**src/rtl/spi_rx_capture_if.sv**
```systemverilog
// Consumer-side handshake for spi_rx_capture: head-of-FIFO data with valid/ready.
interface spi_rx_capture_if #(
    parameter int DATA_W = 8
);
    logic [DATA_W-1:0] rx_data;
    logic              rx_valid;
    logic              rx_ready;

    modport master (output rx_data, output rx_valid, input rx_ready);
    modport slave  (input rx_data, input rx_valid, output rx_ready);
endinterface

```
**src/rtl/spi_rx_capture.sv**
```systemverilog
// Oversampling SPI receiver: synchronizes sclk/cs_n/mosi, rebuilds MSB-first words, queues them in a FIFO.
// Optional partial-frame detection on frame_err is built when SPI_RX_FRAME_CHECK_EN is defined.
module spi_rx_capture #(
    parameter int DATA_W      = 8,
    parameter int FIFO_DEPTH  = 4,
    parameter int SYNC_STAGES = 2
) (
    input  logic             clk,
    input  logic             rst,
    input  logic             sclk_in,
    input  logic             cs_n_in,
    input  logic             mosi_in,
    spi_rx_capture_if.master rx,
    output logic             busy,
    output logic             overflow,
    output logic             frame_err
);
    localparam int AW = $clog2(FIFO_DEPTH);
    localparam int CW = $clog2(DATA_W);
    localparam logic [CW-1:0] LAST_BIT = CW'(DATA_W - 1);

    typedef enum logic {IDLE, SHIFT} state_t;

    logic [SYNC_STAGES-1:0] sclk_sync, cs_sync, mosi_sync, settle;
    logic                   sclk_s, cs_s, mosi_s;
    logic                   sclk_d, cs_d, armed;
    logic                   sclk_rise_p0, cs_fall_p0, cs_rise_p0, mosi_p0;

    assign sclk_s = sclk_sync[SYNC_STAGES-1];
    assign cs_s   = cs_sync[SYNC_STAGES-1];
    assign mosi_s = mosi_sync[SYNC_STAGES-1];

    // Stage p0: synchronizers and registered edge pulses
    always_ff @(posedge clk or posedge rst) begin
        if (rst) begin
            sclk_sync    <= '0;
            cs_sync      <= '1;
            mosi_sync    <= '0;
            settle       <= '0;
            sclk_d       <= 1'b0;
            cs_d         <= 1'b1;
            armed        <= 1'b0;
            sclk_rise_p0 <= 1'b0;
            cs_fall_p0   <= 1'b0;
            cs_rise_p0   <= 1'b0;
        end else begin
            sclk_sync    <= {sclk_sync[SYNC_STAGES-2:0], sclk_in};
            cs_sync      <= {cs_sync[SYNC_STAGES-2:0], cs_n_in};
            mosi_sync    <= {mosi_sync[SYNC_STAGES-2:0], mosi_in};
            settle       <= {settle[SYNC_STAGES-2:0], 1'b1};
            sclk_d       <= sclk_s;
            cs_d         <= cs_s;
            // A frame already open when reset releases must not look like a fresh cs_n fall.
            armed        <= armed | (settle[SYNC_STAGES-1] & cs_s);
            sclk_rise_p0 <= sclk_s & ~sclk_d;
            cs_fall_p0   <= armed & cs_d & ~cs_s;
            cs_rise_p0   <= ~cs_d & cs_s;
        end
    end

    always_ff @(posedge clk) begin
        mosi_p0 <= mosi_s;
    end

    state_t              state;
    logic [CW-1:0]       bit_cnt, cnt_next;
    logic [DATA_W-1:0]   shreg, word_next, push_data_p1;
    logic                word_done, push_p1;

    always_comb begin
        word_done = (state == SHIFT) && sclk_rise_p0 && (bit_cnt == LAST_BIT);
        word_next = {shreg[DATA_W-2:0], mosi_p0};
        cnt_next  = bit_cnt;
        if (sclk_rise_p0)
            cnt_next = (bit_cnt == LAST_BIT) ? '0 : bit_cnt + 1'b1;
    end

    // Stage p1: frame FSM and word assembly
    always_ff @(posedge clk or posedge rst) begin
        if (rst) begin
            state   <= IDLE;
            bit_cnt <= '0;
            push_p1 <= 1'b0;
        end else begin
            push_p1 <= 1'b0;
            case (state)
                IDLE: begin
                    if (cs_fall_p0) begin
                        state   <= SHIFT;
                        bit_cnt <= '0;
                    end
                end
                SHIFT: begin
                    bit_cnt <= cnt_next;
                    push_p1 <= word_done;
                    // The bit arriving with cs_n rise is taken first, then the frame closes.
                    if (cs_rise_p0) begin
                        state   <= IDLE;
                        bit_cnt <= '0;
                    end
                end
                default: state <= IDLE;
            endcase
        end
    end

    always_ff @(posedge clk) begin
        if (state == IDLE && cs_fall_p0)
            shreg <= '0;
        else if (state == SHIFT && sclk_rise_p0)
            shreg <= word_next;
        if (word_done)
            push_data_p1 <= word_next;
    end

    assign busy = (state == SHIFT);

`ifdef SPI_RX_FRAME_CHECK_EN
    always_ff @(posedge clk or posedge rst) begin
        if (rst)
            frame_err <= 1'b0;
        else
            frame_err <= (state == SHIFT) && cs_rise_p0 && (cnt_next != '0);
    end
`else
    assign frame_err = 1'b0;
`endif

    // Stage p2: receive FIFO with registered head
    logic [DATA_W-1:0] mem [FIFO_DEPTH];
    logic [AW:0]       wr_ptr, rd_ptr, wr_next, rd_next;
    logic              full, pop, push_ok;
    logic [DATA_W-1:0] head_next;

    always_comb begin
        full      = (wr_ptr[AW] != rd_ptr[AW]) && (wr_ptr[AW-1:0] == rd_ptr[AW-1:0]);
        pop       = rx.rx_valid && rx.rx_ready;
        push_ok   = push_p1 && (!full || pop);
        rd_next   = rd_ptr + (AW+1)'(pop);
        wr_next   = wr_ptr + (AW+1)'(push_ok);
        // Bypass the memory when the incoming word lands in the slot becoming head.
        head_next = (push_ok && rd_next == wr_ptr) ? push_data_p1 : mem[rd_next[AW-1:0]];
    end

    always_ff @(posedge clk or posedge rst) begin
        if (rst) begin
            wr_ptr      <= '0;
            rd_ptr      <= '0;
            rx.rx_valid <= 1'b0;
            rx.rx_data  <= '0;
            overflow    <= 1'b0;
        end else begin
            wr_ptr      <= wr_next;
            rd_ptr      <= rd_next;
            rx.rx_valid <= (wr_next != rd_next);
            if (wr_next != rd_next)
                rx.rx_data <= head_next;
            if (push_p1 && full && !pop)
                overflow <= 1'b1;
        end
    end

    always_ff @(posedge clk) begin
        if (push_ok)
            mem[wr_ptr[AW-1:0]] <= push_data_p1;
    end
endmodule

```
**src/flat_wrapper.sv**
```systemverilog
// flat-port wrapper written by rule: the top's interface ports become plain ports
module spi_rx_capture_flat 
#(
    parameter int DATA_W      = 8,
    parameter int FIFO_DEPTH  = 4,
    parameter int SYNC_STAGES = 2
)
  (clk, rst, sclk_in, cs_n_in, mosi_in, busy, overflow, frame_err, rx_rx_data, rx_rx_valid, rx_rx_ready);
  spi_rx_capture_if #(.DATA_W(DATA_W)) rx_i ();
  input  logic clk;
  input  logic rst;
  input  logic sclk_in;
  input  logic cs_n_in;
  input  logic mosi_in;
  output logic busy;
  output logic overflow;
  output logic frame_err;
  output wire logic [$bits(rx_i.rx_data)-1:0] rx_rx_data;
  output wire logic [$bits(rx_i.rx_valid)-1:0] rx_rx_valid;
  input wire logic [$bits(rx_i.rx_ready)-1:0] rx_rx_ready;
  assign rx_rx_data = rx_i.rx_data;
  assign rx_rx_valid = rx_i.rx_valid;
  assign rx_i.rx_ready = rx_rx_ready;
  spi_rx_capture #(.DATA_W(DATA_W), .FIFO_DEPTH(FIFO_DEPTH), .SYNC_STAGES(SYNC_STAGES)) u_core (.clk(clk), .rst(rst), .sclk_in(sclk_in), .cs_n_in(cs_n_in), .mosi_in(mosi_in), .rx(rx_i), .busy(busy), .overflow(overflow), .frame_err(frame_err));
endmodule
```
**config.mk**
```make
export PLATFORM = asap7
export DESIGN_NAME = spi_rx_capture_flat
export DESIGN_NICKNAME = d
export VERILOG_FILES = /design/src/rtl/spi_rx_capture_if.sv /design/src/rtl/spi_rx_capture.sv /design/src/flat_wrapper.sv
export SDC_FILE = /design/constraint.sdc
export NUM_CORES = 1
export LEC_CHECK = 0
export BUFFER_PORTS_ARGS = -buffer_cell BUFx2_ASAP7_75t_R
export CAP_MARGIN = 25
export CORE_MARGIN = 1.5
export CORE_UTILIZATION = 55
export CORNER = TC
export DETAILED_ROUTE_END_ITERATION = 10
export PLACE_DENSITY_LB_ADDON = 0.3
export REMOVE_ABC_BUFFERS = 1
export SYNTH_ARGS = -nofsm -noshare
export SYNTH_HDL_FRONTEND = slang
export SYNTH_SLANG_ARGS = --single-unit
```
**constraint.sdc**
```tcl
# times in ps, capacitances in fF
create_clock -name clk -period 440 [get_ports clk]
set_clock_uncertainty 10 [all_clocks]
set_input_delay 22 -clock clk [delete_from_list [all_inputs] [get_ports clk]]
set_output_delay 22 -clock clk [all_outputs]
set_load 10 [all_outputs]
```
After elaboration in Yosys (flattened, before gate mapping)
Memories as Yosys holds them, arrays and structs flattened.
Index checks and enable logic that the tools add are counted.
{"block": "totals", "reg_bits": 51, "latch_bits": 0, "ram_bits": 32, "rom_bits": 0, "in_bits": 6, "output_inout_bits": 12, "elab_cells": 67, "memories": 1}
{"memory": "u_core.mem", "depth": 4, "width": 8, "rd": 1, "rd_clocked_by_memory_dff": 0, "write_ports": 1, "line": "spi_rx_capture.sv:130", "rtl": "logic [DATA_W-1:0] mem [FIFO_DEPTH];"}
{"block": "op_classes", "add_sub_neg": 3, "n_mul": 0, "div": 0, "n_lt_le_gt_ge": 0, "n_eq_ne": 7, "n_shift": 0, "n_mux": 12, "bitwise_logic": 10, "n_reduce_logical": 13}
{"cell": "$mux W3", "count": 4}
{"cell": "$logic_and A1 B1 Y1", "count": 9}
{"cell": "$mux W8", "count": 1}
{"cell": "$add A3 B1 Y3", "count": 2}
{"cell": "$pmux W3 S2", "count": 1}
{"cell": "$and A1 B1 Y1", "count": 5}
{"cell": "$mux W1", "count": 5}
{"cell": "$not A1 Y1", "count": 4}
{"cell": "$add A3 B1 Y3 const B", "count": 1}
{"cell": "$eq A3 B3 Y1", "count": 1}
{"cell": "$eq A3 B3 Y1 const B", "count": 1}
{"cell": "$ne A3 B1 Y1 const B", "count": 1}
{"cell": "$ne A3 B3 Y1", "count": 1}
{"cell": "$eq A2 B2 Y1", "count": 1}
{"cell": "$logic_not A1 Y1", "count": 2}
{"cell": "$ne A2 B1 Y1 const B", "count": 1}
{"cell": "$pmux W1 S2", "count": 1}
{"cell": "$reduce_and A2 Y1", "count": 1}
{"cell": "$logic_or A1 B1 Y1", "count": 1}
{"cell": "$ne A1 B1 Y1", "count": 1}
{"cell": "$or A1 B1 Y1", "count": 1}

Longest topological paths before layout
Gate-level depths: netlist (run 1).
{"block": "logic_depth", "depth_word": 7, "depth_mapped": 10, "depth_no_buf": 6}

Worst setup path before layout (run 1)
Ideal clock, no wire load.
{"block": "synth_path", "path_type": "reg2reg", "startpoint": "reg u_core.rx.rx_valid (netlist name)", "endpoint": "reg u_core.rx.rx_data[0] (netlist name)", "setup_ps": 19.3, "arrival_ps": 303.9, "required_time_ps": 410.7, "slack_ps": 106.8, "path_stages_with_launch": 11, "n_path_buf": 4, "period_less_slack_ps": 333.2, "path_cell_list": "DFFASRHQNx1 > BUFx3 > INVx4 > AO211x2 > OA21x2 > BUFx6f > AO21x1 > BUFx6f > AO22x2 > BUFx12f > AO31x2"}
{"block": "synth_between", "elab_chain_cells": 5, "elab_cells_between_ends": 10, "classes_between": "add/sub: 2; eq/ne: 2; mux: 1; reduce/logical: 4; memory: 1"}
{"item": "$logic_and A1 B1 Y1 (*)", "line": "spi_rx_capture.sv:137", "rtl": "pop = rx.rx_valid && rx.rx_ready;"}
{"item": "parallel branches: the longest is 4 deep, another holds $mem_v2 Z4 W8"}
Every way passes the cells marked *.
A chain may end at the register's enable or synchronous reset.

Worst setup path after layout (run 1)
{"block": "layout_path", "startpoint": "reg u_core.rd_ptr[1]", "endpoint": "reg u_core.rx.rx_data[0] (netlist name)"}
{"block": "layout_between", "elab_chain_cells": 7, "elab_cells_between_ends": 12, "classes_between": "add/sub: 2; eq/ne: 3; mux: 1; reduce/logical: 5; memory: 1"}
{"item": "start, declared", "line": "spi_rx_capture.sv:131", "rtl": "logic [AW:0] wr_ptr, rd_ptr, wr_next, rd_next;"}
{"item": "start signal, assigned", "line": "spi_rx_capture.sv:154", "rtl": "rd_ptr <= rd_next;"}
{"item": "$eq A2 B2 Y1", "line": "spi_rx_capture.sv:136", "rtl": "full = (wr_ptr[AW] != rd_ptr[AW]) && (wr_ptr[AW-1:0] == rd_ptr[AW-1:0]);"}
{"item": "$logic_and A1 B1 Y1", "line": "spi_rx_capture.sv:136"}
{"item": "$logic_not A1 Y1", "line": "spi_rx_capture.sv:138", "rtl": "push_ok = push_p1 && (!full || pop);"}
{"item": "$logic_or A1 B1 Y1", "line": "spi_rx_capture.sv:138"}
{"item": "$logic_and A1 B1 Y1", "line": "spi_rx_capture.sv:138"}
{"item": "$add A3 B1 Y3 or $logic_and A1 B1 Y1 (tied branches)", "line": "spi_rx_capture.sv:140, spi_rx_capture.sv:142"}
{"item": "$ne A3 B3 Y1 or $mux W8 (tied branches)", "line": "spi_rx_capture.sv:156, spi_rx_capture.sv:142"}
Several ways; a longest one is shown, not always the timed one.

==> results_tabular.tex, run 1 <==
\begin{tabular}{lr}
\hline
Metric & Value \\
\hline
\multicolumn{2}{l}{\textbf{Run status}} \\
Run status & finished clean \\
\multicolumn{2}{l}{\textbf{Timing}} \\
RSZ-0062 raised after global routing & false \\
Final min period & $\sim$380 ps \\
Number of setup violations in the final report & 0 \\
Share of the clock period used by the worst path & a little under nine tenths \\
Worst rel slew slack & a little over half \\
Slew at the pin closest to its max-slew limit & 148 ps \\
Highest achievable clock rate & approximately 2600 MHz \\
Final setup TNS & 0 ps \\
Total count of max-transition violations in the final report & 0 \\
Endpoints failing hold & 0 \\
\multicolumn{2}{l}{\textbf{Pwr}} \\
Sw Ratio & between 40\% and 50\% \\
Power density over the cells & a little over 10,000 mW/mm\^{}2 \\
Power share of the sequential group & $\sim$40\% \\
Internal power consumption & between 0.4 and 0.5 mW \\
Net switching power & between 0.2 and 0.3 mW \\
Clock power frac & between 20\% and 30\% \\
Part of the total power dissipated in combinational logic & about two fifths \\
Maximum vdd drop & between 0.005 and 0.006 V \\
P\_leak & approximately 54 nW \\
\multicolumn{2}{l}{\textbf{Final layout}} \\
Finished layout cell area & between 60 and 70 um\^{}2 \\
Final antenna diode count & 0 \\
Combined area of the multi-input logic cells & around 29 um\^{}2 \\
Total number of nets in the final design & approximately 480 \\
Leading cell type in the layout, fill and taps excluded & INVx1 \\
Commonest cells after routing, fill and taps aside & 60 x INVx1, 52 x NAND2x1, 52 x OA21x2, 48 x DFFHQNx1, 43 x BUFx2 \\
FF+latch area & around 27 um\^{}2 \\
Count of filler cells inserted in the layout & approximately 540 \\
Layout area overhead & 10.1\% \\
Fraction of layout instances using a drive strength above 1 & about a third \\
\multicolumn{2}{l}{\textbf{Floorplanning}} \\
Initial Utilization & a little under three fifths \\
Die Area & roughly 180 um\^{}2 \\
Number of rows in the core area & 38 \\
X dimension of the die & roughly 14 um \\
Area of the core region & around 110 um\^{}2 \\
I/O pin count & 18 \\
Vert. Die Dim & 13.6 um \\
\multicolumn{2}{l}{\textbf{Worst setup path}} \\
Top cell family by delay on the critical path & simple AND/OR/NAND/NOR gates \\
Max incr delay on CP & $\sim$100 ps \\
Critical path origin & u\_core.rd\_ptr[1]\$\_DFF\_PP0\_ \\
Required time reported for the critical path endpoint & 482 ps \\
Ordered cell list for the critical path & NOR2x1 -> AND3x1 -> NOR2x1 -> AOI211x1 -> AO211x2 -> AO31x2 \\
Highest-delay cell along the critical path & DFFASRHQNx1 \\
Kind of end point of the critical path & flip-flop \\
Arrival time at the worst endpoint & roughly 420 ps \\
Worst setup endpoint & u\_core.rx.rx\_data[0]\$\_DFFE\_PP0P\_ \\
Reg2Reg Depth & 6 \\
Crit-path max FO & 17 \\
Path length in cells of the critical path & 6 \\
Terminus of the critical flop-to-flop path & u\_core.rx.rx\_data[0]\$\_DFFE\_PP0P\_ \\
Critical path launch point type & flip-flop \\
Number of buffers and inverters on the critical path & 0 \\
CP dominant cell by count & NOR2x1 \\
Setup slack on the worst flop-to-flop path & 61 ps \\
Type of the setup path with the least slack & flip-flop to flip-flop \\
FF-to-FF Start & u\_core.rd\_ptr[1]\$\_DFF\_PP0\_ \\
\multicolumn{2}{l}{\textbf{Placement}} \\
Final weighted congestion in routability-driven placement & around 0.54 \\
Input/output buffers & 16 \\
Detail Placement HPWL & roughly 720 um \\
Placed instance area & around 64 um\^{}2 \\
\multicolumn{2}{l}{\textbf{Worst hold path}} \\
Type of the most critical hold path & input pin to async pin \\
\multicolumn{2}{l}{\textbf{Route}} \\
1st-pass router iterations & 2 \\
Average vias per placed instance & 6.71 \\
Drt total wl & slightly below 1 mm \\
Average wire per standard cell & 1.72 um \\
Number of nets with antenna violations after routing & 0 \\
Number of vias after detailed routing & about 3,800 \\
Drt first-iter violations & 73 \\
Detailed-route DRC error count & 0 \\
\multicolumn{2}{l}{\textbf{Synthesis}} \\
Post-synthesis sequential area ratio & 44.4\% \\
Post-Syn Area per Cell & between 0.1 and 0.15 um\^{}2 \\
Number of cells produced by synthesis & between 400 and 500 \\
Mapped cell area & around 60 um\^{}2 \\
Number of distinct library cells after synthesis & 36 \\
Count of yosys warnings during synthesis & 1 \\
Total of flip-flops plus latches after synthesis & slightly above 80 \\
\multicolumn{2}{l}{\textbf{GRT}} \\
Number of global-route vias before repair & approximately 3,400 \\
All-layer global routing usage & approximately 6.7\% \\
First-pass GRT wire length & about 1.6 mm \\
Largest net degree at the start of global routing & 21 \\
Grt total ovfl & 0 \\
\multicolumn{2}{l}{\textbf{Clocking}} \\
Number of H-tree levels & 3 \\
Clock latency of the later-clocked register in the worst-skew pair & 70 ps \\
Clock tree from TritonCTS & built \\
Clock transition at the registers of the reported paths & between 40 and 50 ps \\
Library cell used as clock root buffer & BUFx2 \\
Number of buffers created by CTS & 9 \\
Number of buffers between clock root and the deepest sink & 2 \\
Setup Fix Bufs, Post-CTS & 0 \\
CTS sink cnt & 83 \\
\multicolumn{2}{l}{\textbf{Flow run}} \\
Max-cap violation count & 0 \\
\hline
\end{tabular}
[cell usage after synthesis (all sizes together)]
master	number	area share [%]
AO211	10	3.8
AO21	15	2.1
AND4	11	1.8
AOI221	8	2.7
OA31	3	1.1
OR2	1	0.14
NOR3	1	0.26
NOR2	4	0.57
AND2	8	1.1
AO32	4	0.76
NAND3	1	0.26
OAI21	6	1.1
INV	62	4.5
OA21	52	8.6
DFFHQN	48	23
AOI211	10	2.8
AND3	14	2.0
XNOR2	5	1.3
AO31	10	3.8
BUF	27	4.1
OR3	18	2.6
OR4	1	0.17
NAND2	52	7.4
XOR2	3	0.81
DFFASRHQN	35	22
AO22	1	0.24
TIEHI	1	0.071
TIELO	1	0.071
OA211	7	1.3
[power by group through the flow]
stage | sequential [mW] | clock [mW] | combinational [mW]
after floorplan | 0.284 | 0 | 0.228
after global placement | 0.285 | 0 | 0.265
after detailed placement | 0.286 | 0 | 0.268
after CTS | 0.277 | 0.143 | 0.272
after global routing | 0.279 | 0.150 | 0.283
final | 0.277 | 0.142 | 0.271
[logic make-up after synthesis]
| kind of cell | share of synthesized area, % |
|---|---|
| compound gates | 28.4 |
| xor+xnor | 2.11 |
| buf+inv | 8.62 |
| flops | 44.4 |
| other cells | 0.142 |
| simple gates | 16.3 |
[worst min path at each step]
stage / start / endpoint / slack [ps] / cells past startpoint
final: rst / u_core.sclk_sync[0]$_DFF_PP0_ / 0.4 / 4
after global routing: rst / u_core.sclk_sync[0]$_DFF_PP0_ / 0.4 / 4
after CTS: rst / u_core.sclk_sync[0]$_DFF_PP0_ / 0.3 / 4
after detailed placement: mosi_in / u_core.mosi_sync[0]$_DFF_PP0_ / 18 / 1
after global placement: sclk_in / u_core.sclk_sync[0]$_DFF_PP0_ / 17 / 1
after floorplan: cs_n_in / u_core.cs_sync[0]$_DFF_PP1_ / 2 / 0
[worst min-delay path: stages]
cell and delay (ps):
BUFx2 15, BUFx2 17, BUFx2 17, INVx1 53
[state kept, by name, indices dropped and copies added, names as in the netlist, 2 cells and up]
| name | cells |
|---|---|
| u_core.sclk_sync | 2 |
| u_core.settle | 2 |
| u_core.mem | 32 |
| u_core.cs_sync | 2 |
| u_core.bit_cnt | 3 |
| u_core.rd_ptr | 3 |
| u_core.rx.rx_data | 8 |
| u_core.wr_ptr | 3 |
| u_core.push_data_p1 | 8 |
| u_core.mosi_sync | 2 |
| u_core.shreg | 7 |
[layout make-up]
| class | count | area share, % |
|---|---|---|
| clock buffers | 11 | 1.88 |
| clock inverters | 5 | 1.03 |
| inverters | 62 | 4.12 |
| multi-input cells | 245 | 42.6 |
| flip-flops and latches | 83 | 40.3 |
| well taps | 76 | 3.28 |
| tie cells | 37 | 2.39 |
| repair buffers | 40 | 4.44 |
[layer usage]
metal | vias to the layer above | wire length (um) | GRT usage, %
M2 | 2093 | 387 | 14.8
M5 | 0 | 20 | 2.26
M7 | - | 0 | 0
M1 | 1498 | - | -
M4 | 19 | 61 | 1.72
M3 | 141 | 492 | 13.7
M6 | 0 | 0 | 0
[per-stage QoR]
stage | instances | util, % | power (mW) | hold slack, ps | setup slack, ps
6_report | 559 | 62.6 | 0.690 | 0.426 | 60.6
3_5_place_dp | 525 | 59.6 | 0.554 | 17.5 | 74.9
5_1_grt | 559 | 62.6 | 0.712 | 0.352 | 51.6
2_1_floorplan | 427 | - | 0.513 | 1.62 | 53.6
3_3_place_gp | 525 | 59.6 | 0.550 | 17.4 | 82.2
4_1_cts | 559 | 62.6 | 0.692 | 0.288 | 66.1
[repair_timing]
item	CTS	global route
resized for setup	0	0
hold endpoints to repair	19	0
hold buffers	18	0
No activity file was read; power rests on OpenSTA's default activity.
==> run 2: changes to the inputs <==
--- a/config.mk
+++ b/config.mk
@@ -8,11 +8,12 @@
 export BUFFER_PORTS_ARGS = -buffer_cell BUFx2_ASAP7_75t_R
 export CAP_MARGIN = 25
 export CORE_MARGIN = 1.5
-export CORE_UTILIZATION = 55
+export CORE_UTILIZATION = 50
 export CORNER = TC
 export DETAILED_ROUTE_END_ITERATION = 10
 export PLACE_DENSITY_LB_ADDON = 0.3
 export REMOVE_ABC_BUFFERS = 1
+export SKIP_CTS_REPAIR_TIMING = 1
 export SYNTH_ARGS = -nofsm -noshare
 export SYNTH_HDL_FRONTEND = slang
 export SYNTH_SLANG_ARGS = --single-unit
==> constraint.sdc (replaced) <==
# times in ps, capacitances in fF
create_clock -name clk -period 440 [get_ports clk]
set_clock_uncertainty 10 [all_clocks]
set_input_delay 66 -clock clk [delete_from_list [all_inputs] [get_ports clk]]
set_output_delay 66 -clock clk [all_outputs]
set_load 10 [all_outputs]
==> results_tabular.tex, run 2 (same netlist as run 1, synthesis figures left out) <==
\begin{tabular}{lr}
\hline
Metric & Value \\
\hline
\multicolumn{2}{l}{\textbf{Timing}} \\
Share of the clock period used by the worst path & 86.5\% \\
Final min period & about 380 ps \\
Total count of max-transition violations in the final report & 0 \\
Highest achievable clock rate & roughly 2600 MHz \\
Final setup TNS & 0 ps \\
Worst rel slew slack & a little over two fifths \\
Final critical-path setup slack & a little under 60 ps \\
RSZ-0062 raised after global routing & false \\
Endpoints failing hold & 0 \\
Number of setup violations in the final report & 0 \\
Slew at the pin closest to its max-slew limit & $\sim$180 ps \\
\multicolumn{2}{l}{\textbf{Worst setup path}} \\
Crit-path max FO & 17 \\
Ordered cell list for the critical path & NOR2x1 -> AND3x1 -> NOR2x1 -> AOI211x1 -> AO211x2 -> AO31x2 \\
Required time reported for the critical path endpoint & 478 ps \\
CP dominant cell by count & NOR2x1 \\
Type of the setup path with the least slack & flip-flop to flip-flop \\
Number of buffers and inverters on the critical path & 0 \\
Top cell family by delay on the critical path & simple AND/OR/NAND/NOR gates \\
Arrival time at the worst endpoint & around 420 ps \\
Kind of end point of the critical path & flip-flop \\
Critical path launch point type & flip-flop \\
Highest-delay cell along the critical path & DFFASRHQNx1 \\
Max incr delay on CP & 99 ps \\
\multicolumn{2}{l}{\textbf{Floorplanning}} \\
I/O pin count & 18 \\
Area of the core region & 120 um\^{}2 \\
X dimension of the die & about 14 um \\
Number of rows in the core area & 40 \\
Die Area & a little under 200 um\^{}2 \\
Vert. Die Dim & roughly 14 um \\
Initial Utilization & between 50\% and 60\% \\
\multicolumn{2}{l}{\textbf{Clocking}} \\
Library cell used as clock root buffer & BUFx4 \\
Number of buffers created by CTS & 9 \\
Clock tree from TritonCTS & built \\
Clock transition at the registers of the reported paths & about 26 ps \\
Number of H-tree levels & 3 \\
Clock latency of the later-clocked register in the worst-skew pair & around 65 ps \\
CTS sink cnt & 83 \\
Number of buffers between clock root and the deepest sink & 2 \\
\multicolumn{2}{l}{\textbf{Placement}} \\
Detail Placement HPWL & just under 700 um \\
Input/output buffers & 16 \\
Final weighted congestion in routability-driven placement & 0.529 \\
Worst slack at placement & approximately 65 ps \\
\multicolumn{2}{l}{\textbf{Route}} \\
Average vias per placed instance & $\sim$6.6 \\
Drt first-iter violations & approximately 110 \\
1st-pass router iterations & 2 \\
Drt total wl & $\sim$920 um \\
Number of nets with antenna violations after routing & 0 \\
Detailed-route DRC error count & 0 \\
Number of vias after detailed routing & around 3,600 \\
Average wire per standard cell & approximately 1.7 um \\
\multicolumn{2}{l}{\textbf{Pwr}} \\
P\_leak & $\sim$53 nW \\
Maximum vdd drop & about 0.0060 V \\
Power density over the cells & about 10,000 mW/mm\^{}2 \\
\multicolumn{2}{l}{\textbf{GRT}} \\
Grt total ovfl & 0 \\
Number of global-route vias before repair & approximately 3,300 \\
All-layer global routing usage & under 10\% \\
First-pass GRT wire length & 1.55 mm \\
Largest net degree at the start of global routing & 20 \\
\multicolumn{2}{l}{\textbf{Final layout}} \\
Fraction of layout instances using a drive strength above 1 & 30.5\% \\
Max FFs per register & 32 \\
Final antenna diode count & 0 \\
Layout area overhead & 8.66\% \\
Commonest cells after routing, fill and taps aside & 60 x INVx1, 52 x NAND2x1, 52 x OA21x2, 48 x DFFHQNx1, 36 x TIEHIx1 \\
Total number of nets in the final design & 470 \\
Leading cell type in the layout, fill and taps excluded & INVx1 \\
\multicolumn{2}{l}{\textbf{Flow run}} \\
Max-cap violation count & 0 \\
\multicolumn{2}{l}{\textbf{Run status}} \\
Run status & finished clean \\
\multicolumn{2}{l}{\textbf{Worst hold path}} \\
Type of the most critical hold path & input pin to flip-flop \\
\hline
\end{tabular}
[run 2: where the power goes]
part | leakage (nW) | internal [mW] | switching (mW)
clock network | 2.18 | 0.0629 | 0.0795
registers | 16.7 | 0.247 | 0.0309
logic | 33.9 | 0.0993 | 0.170
total | 52.8 | 0.409 | 0.281
[run 2: layout make-up]
type | count | area, um^2
Clock buffer | 12 | 1.41
Clock inverter | 4 | 0.569
Fill cell | 601 | 52.8
Inverter | 62 | 2.78
Multi-Input combinational cell | 245 | 28.8
Sequential cell | 83 | 27.3
Tap cell | 80 | 2.33
Tie cell | 37 | 1.62
Timing Repair Buffer | 26 | 1.98
[run 2: metrics by stage]
stage               util (%)  instance area [um^2]  cells  power [mW]  hold slack [ps]
finish                  55.8                  66.7    549       0.690             5.92
global route            55.8                  66.7    549       0.713            0.440
CTS                     55.6                  66.5    545       0.693            -13.6
detailed placement      53.9                  64.5    529       0.556             37.3
global placement        53.9                  64.5    529       0.551             36.6
floorplan                  -                  60.4    427       0.513             36.6
[run 2: per-layer routing]
metal  global-route usage (%)  wire length [um]  vias up
M1                          -                 -     1470
M2                       13.3               367     1989
M3                       12.2               465      139
M4                       1.84                61       23
M5                       1.95                22        0
M6                          0                 0        0
M7                          0                 0        -
[run 2: worst paths after layout]
path | cells after the start | slack, ps | start | end
min in group asynchronous | 2 | 30 | rst | u_core.sclk_sync[1]$_DFF_PP0_
worst max register to register | 6 | 60 | u_core.rd_ptr[1]$_DFF_PP0_ | u_core.rx.rx_data[6]$_DFFE_PP0P_
max in group asynchronous | 3 | 291 | rst | u_core.push_p1$_DFF_PP0_
worst min-delay path | 2 | 6 | sclk_in | u_core.sclk_sync[0]$_DFF_PP0_
worst max-delay path | 6 | 60 | u_core.rd_ptr[1]$_DFF_PP0_ | u_core.rx.rx_data[6]$_DFFE_PP0P_
worst min register to register | 1 | 33 | u_core.settle[0]$_DFF_PP0_ | u_core.settle[1]$_DFF_PP0_
[run 2: worst reg2reg max path, delay by kind of cell, from the launching register on]
kind             cells  stage delay (ps)
AO/OA/AOI/OAI        3               84
flip-flops           1               99
AND/OR/NAND/NOR      3              171
==> run 3: changes to the inputs <==
--- a/config.mk
+++ b/config.mk
@@ -10,6 +10,7 @@
 export CORE_MARGIN = 1.5
 export CORE_UTILIZATION = 50
 export CORNER = TC
+export CTS_CLUSTER_SIZE = 25
 export DETAILED_ROUTE_END_ITERATION = 10
 export PLACE_DENSITY_LB_ADDON = 0.3
 export REMOVE_ABC_BUFFERS = 1
==> constraint.sdc (replaced) <==
# times in ps, capacitances in fF
create_clock -name clk -period 370 [get_ports clk]
set_clock_uncertainty 10 [all_clocks]
set_input_delay 55.5 -clock clk [delete_from_list [all_inputs] [get_ports clk]]
set_output_delay 55.5 -clock clk [all_outputs]
set_load 10 [all_outputs]
==> results_tabular.tex, run 3 (same netlist as run 1, synthesis figures left out) <==
\begin{tabular}{lr}
\hline
Metric & Value \\
\hline
\multicolumn{2}{l}{\textbf{Run status}} \\
Run status & finished clean \\
\multicolumn{2}{l}{\textbf{Clocking}} \\
Clock latency of the later-clocked register in the worst-skew pair & $\sim$64 ps \\
Number of H-tree levels & 3 \\
CTS sink cnt & 83 \\
Number of buffers between clock root and the deepest sink & 2 \\
Clock tree from TritonCTS & built \\
Number of buffers created by CTS & 9 \\
Library cell used as clock root buffer & BUFx4 \\
Clock transition at the registers of the reported paths & 25 ps \\
\multicolumn{2}{l}{\textbf{GRT}} \\
Largest net degree at the start of global routing & 19 \\
All-layer global routing usage & between 6 and 7\% \\
Grt total ovfl & 0 \\
Number of global-route vias before repair & about 3,500 \\
First-pass GRT wire length & between 1.5 and 2 mm \\
\multicolumn{2}{l}{\textbf{Worst setup path}} \\
Max incr delay on CP & $\sim$94 ps \\
Reg2Reg Depth & 7 \\
Arrival time at the worst endpoint & about 380 ps \\
Setup slack on the worst flop-to-flop path & just over 30 ps \\
Highest-delay cell along the critical path & DFFASRHQNx1 \\
Critical path launch point type & flip-flop \\
Ordered cell list for the critical path & OR2x2 -> OR4x1 -> AO21x1 -> AO21x1 -> BUFx3 -> AOI221x1 -> AO31x2 \\
Path length in cells of the critical path & 7 \\
Type of the setup path with the least slack & flip-flop to flip-flop \\
Required time reported for the critical path endpoint & around 410 ps \\
Kind of end point of the critical path & flip-flop \\
Top cell family by delay on the critical path & compound AO/OA/AOI/OAI gates \\
FF-to-FF Start & u\_core.rd\_ptr[0]\$\_DFF\_PP0\_ \\
Terminus of the critical flop-to-flop path & u\_core.rx.rx\_data[2]\$\_DFFE\_PP0P\_ \\
CP dominant cell by count & AO21x1 \\
Crit-path max FO & 9 \\
Worst setup endpoint & u\_core.rx.rx\_data[2]\$\_DFFE\_PP0P\_ \\
Critical path origin & u\_core.rd\_ptr[0]\$\_DFF\_PP0\_ \\
Number of buffers and inverters on the critical path & 1 \\
\multicolumn{2}{l}{\textbf{Route}} \\
Number of nets with antenna violations after routing & 0 \\
Average wire per standard cell & 1.66 um \\
Detailed-route DRC error count & 0 \\
Number of vias after detailed routing & around 3,700 \\
Drt total wl & about 930 um \\
Drt first-iter violations & $\sim$100 \\
1st-pass router iterations & 2 \\
Average vias per placed instance & between 6 and 7 \\
\multicolumn{2}{l}{\textbf{Final layout}} \\
Cell Count, Final, Fillers Out & $\sim$560 \\
Commonest cells after routing, fill and taps aside & 60 x INVx1, 52 x NAND2x1, 52 x OA21x2, 48 x DFFHQNx1, 36 x TIEHIx1 \\
Utilization after layout & between 50 and 60\% \\
Finished layout cell area & between 60 and 70 um\^{}2 \\
Total number of nets in the final design & between 400 and 500 \\
Max FFs per register & 32 \\
Layout area overhead & 10.0\% \\
Fraction of layout instances using a drive strength above 1 & 32.5\% \\
Leading cell type in the layout, fill and taps excluded & INVx1 \\
Final antenna diode count & 0 \\
\multicolumn{2}{l}{\textbf{Placement}} \\
Worst slack at placement & 36.9 ps \\
Placed instance area & 65.6 um\^{}2 \\
Final weighted congestion in routability-driven placement & 0.516 \\
Placed Instances & around 540 \\
Detail Placement HPWL & about 710 um \\
Input/output buffers & 16 \\
\multicolumn{2}{l}{\textbf{Timing}} \\
Share of the clock period used by the worst path & a little over 90\% \\
Slew at the pin closest to its max-slew limit & between 100 and 150 ps \\
Endpoints failing hold & 0 \\
Final setup TNS & 0 ps \\
RSZ-0062 raised after global routing & false \\
Final min period & 339 ps \\
Total count of max-transition violations in the final report & 0 \\
Worst rel slew slack & approximately 55\% \\
Worst hold margin & 4.86 ps \\
Number of setup violations in the final report & 0 \\
Final critical-path setup slack & about 31 ps \\
Highest achievable clock rate & about 2900 MHz \\
\multicolumn{2}{l}{\textbf{Pwr}} \\
Maximum vdd drop & 0.00893 V \\
Internal power consumption & slightly below 0.5 mW \\
Power share of the sequential group & about two fifths \\
Part of the total power dissipated in combinational logic & slightly above 40\% \\
Net switching power & $\sim$0.33 mW \\
Clock power frac & a little under a fifth \\
P\_leak & 54.7 nW \\
Sw Ratio & between 40\% and 50\% \\
Power density over the cells & between 10,000 and 15,000 mW/mm\^{}2 \\
Total Power & 0.818 mW \\
\multicolumn{2}{l}{\textbf{Flow run}} \\
Max-cap violation count & 0 \\
\multicolumn{2}{l}{\textbf{Floorplanning}} \\
Vert. Die Dim & 14.1 um \\
Die Area & 198 um\^{}2 \\
Area of the core region & 120 um\^{}2 \\
X dimension of the die & roughly 14 um \\
Initial Utilization & slightly above 50\% \\
I/O pin count & 18 \\
Number of rows in the core area & 40 \\
\multicolumn{2}{l}{\textbf{Worst hold path}} \\
Type of the most critical hold path & input pin to async pin \\
\hline
\end{tabular}
==> run 3: cell types whose count changed in the layout (fill, tap and decap cells not counted), sizes merged <==
cell / previous run / this run
BUF: 38 / 53
CKINVDC: 1 / 0
==> run 3: final cells by class <==
| class | instances | area (um^2) |
|---|---|---|
| fillers | 605 | 52.0 |
| multi-input cells | 245 | 28.8 |
| flip-flops and latches | 83 | 27.3 |
| repair buffers | 41 | 3.27 |
| inverters | 62 | 2.78 |
| well taps | 80 | 2.33 |
| tie cells | 37 | 1.62 |
| clock buffers | 12 | 1.24 |
| clock inverters | 3 | 0.292 |
==> run 3: how the worst min path moves through the flow <==
stage	end	slack [ps]
after CTS	u_core.sclk_sync[0]$_DFF_PP0_	-23
after global placement	u_core.mosi_sync[1]$_DFF_PP0_	37
final	u_core.cs_fall_p0$_DFF_PP0_	5
after detailed placement	u_core.cs_sync[1]$_DFF_PP1_	38
after floorplan	u_core.cs_sync[0]$_DFF_PP1_	35
after global routing	u_core.cs_fall_p0$_DFF_PP0_	3
==> run 3: power groups by stage <==
| stage | combinational [mW] | clock (mW) | sequential (mW) |
|---|---|---|---|
| final | 0.338 | 0.153 | 0.328 |
| after global routing | 0.354 | 0.163 | 0.331 |
| after CTS | 0.338 | 0.156 | 0.328 |
| after detailed placement | 0.338 | 0 | 0.338 |
| after global placement | 0.334 | 0 | 0.337 |
| after floorplan | 0.271 | 0 | 0.338 |
==> run 3: per-layer routing <==
layer | wire length (um) | vias up | global-route usage (%) | share of wire (%)
M7 | 0 | - | 0 | 0
M6 | 0 | 0 | 0 | 0
M2 | 381 | 2028 | 13.7 | 41
M4 | 52 | 21 | 1.64 | 5.6
M3 | 479 | 118 | 12.5 | 51
M5 | 19 | 0 | 1.87 | 2.0
M1 | - | 1499 | - | -
